File: config.mk
export PLATFORM = ihp-sg13g2
export DESIGN_NAME = roundkey_store
export DESIGN_NICKNAME = d
export VERILOG_FILES = /design/src/rtl/aes_pkg.sv /design/src/rtl/roundkey_store.sv
export SDC_FILE = /design/constraint.sdc
export NUM_CORES = 2
export LEC_CHECK = 0
export ABC_AREA = 1
export BUFFER_PORTS_ARGS = -buffer_cell sg13g2_buf_4
export CORE_ASPECT_RATIO = 2
export CORE_UTILIZATION = 40
export DETAILED_ROUTE_END_ITERATION = 10
export GPL_ROUTABILITY_DRIVEN = 0
export SLEW_MARGIN = 20
export SYNTH_ARGS = -nofsm -noshare
export SYNTH_HDL_FRONTEND = slang
export SYNTH_SLANG_ARGS = --single-unit
File: constraint.sdc
create_clock -name clk -period 3.3 [get_ports clk]
set_input_delay 0.495 -clock clk [delete_from_list [all_inputs] [get_ports clk]]
set_output_delay 0.495 -clock clk [all_outputs]
set_load 0.01 [all_outputs]
File: src/rtl/aes_pkg.sv
// Shared AES key-schedule constants, size helpers and the round-key store FSM state type.
package aes_pkg;

  localparam int WORD = 32;
  localparam int NB   = 4;

  typedef enum logic [1:0] {IDLE, LOAD, READY} state_t;

  function automatic int nr_of(input int nk);
    return nk + 6;
  endfunction

  function automatic int tw_of(input int nk, input int nb);
    return nb * (nr_of(nk) + 1);
  endfunction

endpackage

File: src/rtl/roundkey_store.sv
// Captures an expanded AES key schedule word by word and serves whole round keys.
// Reads have 1-cycle latency; o_ready is high only while loading, with no further backpressure.
module roundkey_store #(
  parameter int WORD = aes_pkg::WORD,
  parameter int NB   = aes_pkg::NB,
  parameter int NK   = 4
) (
  input  logic               clk,
  input  logic               rst,
  input  logic               i_start,
  input  logic               i_valid,
  input  logic [WORD-1:0]    i_word,
  output logic               o_ready,
  input  logic               i_rd_en,
  input  logic [3:0]         i_rd_idx,
  output logic [NB*WORD-1:0] o_rk,
  output logic               o_rk_valid,
  output logic               o_rd_err,
  output logic               o_done
);
  import aes_pkg::*;

  localparam int NR = nr_of(NK);
  localparam int TW = tw_of(NK, NB);
  localparam int KW = NB * WORD;
  localparam int CW = $clog2(TW);
  localparam int RW = $clog2(NR + 1);
  localparam logic [3:0] NR_IDX = 4'(NR);

  state_t        state;
  logic [CW-1:0] wcnt;
  logic [KW-1:0] pack;
  logic [KW-1:0] mem [NR+1];

  int            lane;
  logic [RW-1:0] round;
  logic          accept;
  logic          last_lane;
  logic          last_word;
  logic [KW-1:0] key_full;

  always_comb begin
    lane      = int'(wcnt) % NB;
    round     = RW'(int'(wcnt) / NB);
    accept    = (state == LOAD) && i_valid && !i_start;
    last_lane = (lane == NB - 1);
    last_word = (wcnt == CW'(TW - 1));
    // The last lane sits in the low word, so the finished key bypasses the pack register.
    key_full  = {pack[KW-1:WORD], i_word};
  end

  always_ff @(posedge clk or negedge rst) begin
    if (!rst) begin
      state   <= IDLE;
      wcnt    <= '0;
      pack    <= '0;
      o_ready <= 1'b0;
      o_done  <= 1'b0;
    end else begin
      case (state)
        IDLE, READY: begin
          if (i_start) begin
            state   <= LOAD;
            wcnt    <= '0;
            pack    <= '0;
            o_ready <= 1'b1;
            o_done  <= 1'b0;
          end
        end
        LOAD: begin
          if (i_start) begin
            wcnt <= '0;
            pack <= '0;
          end else if (i_valid) begin
            for (int l = 0; l < NB; l++) begin
              if (lane == l) pack[KW-1-l*WORD -: WORD] <= i_word;
            end
            if (last_word) begin
              state   <= READY;
              o_ready <= 1'b0;
              o_done  <= 1'b1;
            end else begin
              wcnt <= wcnt + 1'b1;
            end
          end
        end
        default: begin
          state   <= IDLE;
          o_ready <= 1'b0;
          o_done  <= 1'b0;
        end
      endcase
    end
  end

  always_ff @(posedge clk or negedge rst) begin
    if (!rst) begin
      for (int r = 0; r <= NR; r++) mem[r] <= '0;
    end else if (accept && last_lane) begin
      mem[round] <= key_full;
    end
  end

  // Reads are only honoured once READY is registered, so a read alongside the final write is rejected.
  always_ff @(posedge clk or negedge rst) begin
    if (!rst) begin
      o_rk       <= '0;
      o_rk_valid <= 1'b0;
      o_rd_err   <= 1'b0;
    end else begin
      o_rk_valid <= 1'b0;
      o_rd_err   <= 1'b0;
      if (i_rd_en) begin
        if (state == READY && i_rd_idx <= NR_IDX) begin
          o_rk       <= mem[i_rd_idx];
          o_rk_valid <= 1'b1;
        end else begin
          o_rk     <= '0;
          o_rd_err <= 1'b1;
        end
      end
    end
  end

endmodule

==> key figures <==
Worst setup path
  • CP Capture Type: register
  • Worst Setup Start Kind: register
  • Crit path DAT: 2.78 ns
  • Critical Path RT: 3.58 ns
  • Worst-path fanout max: 8
  • Delay-heaviest family, CP: simple AND/OR/NAND/NOR gates
  • Crit path cell chain: nand4_1 > nor3_2 > nand3_1 > buf_4 > buf_2 > buf_1 > o21ai_1
  • Slowest stage delay, CP: 0.69 ns
  • Buf/Inv on CP: 3
  • Slowest CP cell: nand3_1
  • CP Class: reg2reg

Yosys
  • Syn Nets: 9147
  • Syn Area/Cell: 17.0 um2
  • Cell variety after synth: 28
  • Synth Cell Area: 155000 um2
  • YS warnings: 1
  • Synthesized instance count: 9106
  • Post-synthesis sequential area ratio: 0.518
  • Number of synthesized register bits: 1642

Place
  • Dpl ws: 0.519 ns
  • Buffers on Ports: 172
  • Dpl cell area: 152000 um2
  • Cell count after placement: 9904
  • DP HPWL: 282000 um

Global routing
  • GR Overflow Total: 0
  • First-pass GRT wire length: 528000 um
  • Number of global-route vias before repair: 65600
  • Total Routing Usage GR: 0.104
  • Largest net degree at the start of global routing: 9
  • Initial antenna violation count: 10

Route
  • Via Count: 68900
  • DRC Markers: 0
  • Vias per cell: 6.78
  • WL final: 362000 um
  • Iter 0 DRT Violations: 5461
  • Initial DRT Pass Iterations: 5
  • Antenna viol nets, final: 0
  • Wire length per cell: 35.6 um

Timing
  • Max transition margin: 0.695
  • Endpoints failing setup: 0
  • Fmax: 0.400 GHz
  • Fin crit share: 0.758
  • Final hold vios: 0
  • Worst-Margin Slew: 0.766 ns
  • Fin Hold WS: 0.262 ns
  • Slew Limit Fails: 0
  • Pins over their fanout limit: 0
  • Final worst slack: 0.797 ns
  • Min cycle time layout: 2.50 ns
  • RSZ-0062 raised after global routing: false
  • Worst Clk Skew: 0.0213 ns
  • Setup tns final: 0 ns

Floorplanning
  • Initial Utilization: 0.402
  • Boundary pin count: 173
  • Core Area: 386000 um2
  • Die X: 475 um
  • FP Rows: 232
  • Tapcells: 0
  • Die footprint: 435000 um2
  • Height of the die: 916 um

Layout
  • Finished Cell Area: 164000 um2
  • Commonest non-fill, non-tap cell in the layout: dfrbpq_1
  • # nets final: 10200
  • Area growth, synth to finish: 5.68%
  • Fin cells: 10200
  • Share of layout cells above drive strength 1: 0.174
  • Most frequent cells in the layout: dfrbpq_1 (1642), nand2_1 (1600), o21ai_1 (1509), buf_1 (1302), nand2_2 (978)

Clock network
  • CTS tree: done
  • Post-CTS Setup Bufs: 0
  • Largest buffer count on any clock path: 4
  • CTS buffer count: 247
  • TritonCTS sink count: 1642
  • Root Driver: buf_16
  • Clock Latency Late Sink: 0.43 ns
  • Post-CTS sizing: 0
  • H-tree levels: 5
  • Hold Buf Count CTS: 0
  • Clock transition at path regs: 0.03 ns

Power
  • Peak VDD IR: 0.0132 V
  • NetSw: 8.37 mW
  • Sw Ratio: 0.173
  • PD cells: 295 nW/um2
  • Part of the power in registers: 0.574
  • Comb power frac: 0.056
  • Clock network fraction of total power: 0.371
  • P_int: 40.0 mW
  • Pleak: 14700 nW

Run
  • Max_cap viols: 0

Hold path
  • Worst min-delay path category: in2reg

Run status
  • Outcome: completed
## final timing paths
check | from | end | slack, ns | depth (start not counted)
worst max-delay path | state[0] | mem[482] | 0.80 | 7
worst min-delay path | i_word[7] | mem[7] | 0.26 | 3
worst max register to register | state[0] | mem[482] | 0.80 | 7
worst min register to register | mem[138] | mem[138] | 0.28 | 2
max in group asynchronous | rst | mem[1306] | 1.73 | 6
min in group asynchronous | rst | mem[1146] | 0.41 | 1
## synth_stat cells, drive strengths merged
cell type,count,area share
nor2,323,0.018
dfrbpq,1642,0.52
nand3b,1,0.000082
or2,1,0.000058
nand2b,589,0.034
nand3,752,0.044
and3,1,0.000082
inv,431,0.015
a22oi,3,0.00021
nor2b,204,0.012
a21oi,234,0.017
and2,2,0.00012
nand4,2,0.00014
nor4,1,0.000070
o21ai,1509,0.088
nor3,28,0.0017
buf,805,0.11
nand2,2578,0.14
## cell families (layout without fill, tap and decap cells)
kind of cell,count (synthesis),in the layout,synth area share
other,0,1,0
AOI/OAI and AO/OA,1746,1746,0.105
and+or+nand+nor,4482,4482,0.254
DFF,1642,1642,0.518
buffers and inverters,1236,2300,0.122
## worst register-to-register path: stages (launching register included)
cell      delay [ns]
dfrbpq_1        0.24
nand4_1         0.33
nor3_2          0.28
nand3_1         0.69
buf_4           0.28
buf_2           0.20
buf_1           0.22
o21ai_1         0.13
## sequential cells by signal (all words and copies together), names as in the netlist
name / count
wcnt: 6
pack: 96
o_rk: 128
o_done: 1
o_rk_valid: 1
mem: 1408
state: 1
o_rd_err: 1
## metal layers
| metal | wire, um | track usage | share of wire |
|---|---|---|---|
| Metal4 | 32400 | 0.0144 | 0.089 |
| Metal2 | 197000 | 0.284 | 0.55 |
| Metal5 | 175 | 0 | 0.00048 |
| Metal3 | 132000 | 0.133 | 0.36 |
## layout make-up
type | instances | area, um2
fillers | 23400 | 222000
flip-flops and latches | 1642 | 80400
multi-input cells | 6228 | 55700
repair buffers | 1603 | 13400
clock buffers | 266 | 12100
inverters | 431 | 2380
diodes | 1 | 5.44
## power groups by stage
stage          Sequential, mW  Clock [mW]  Combinational, mW
2_1_floorplan            27.9           0               1.53
3_3_place_gp             27.9           0               2.62
3_5_place_dp             28.0           0               2.66
4_1_cts                  27.7        17.9               2.68
5_1_grt                  27.8        18.6               2.96
6_report                 27.7        17.9               2.69
## stage by stage
step | power [mW] | util
3_5_place_dp | 30.6 | 0.394
5_1_grt | 49.3 | 0.425
6_report | 48.4 | 0.425
3_3_place_gp | 30.6 | 0.394
4_1_cts | 48.3 | 0.425
2_1_floorplan | 29.4 | -
No activity file was read; power rests on OpenSTA's default activity.
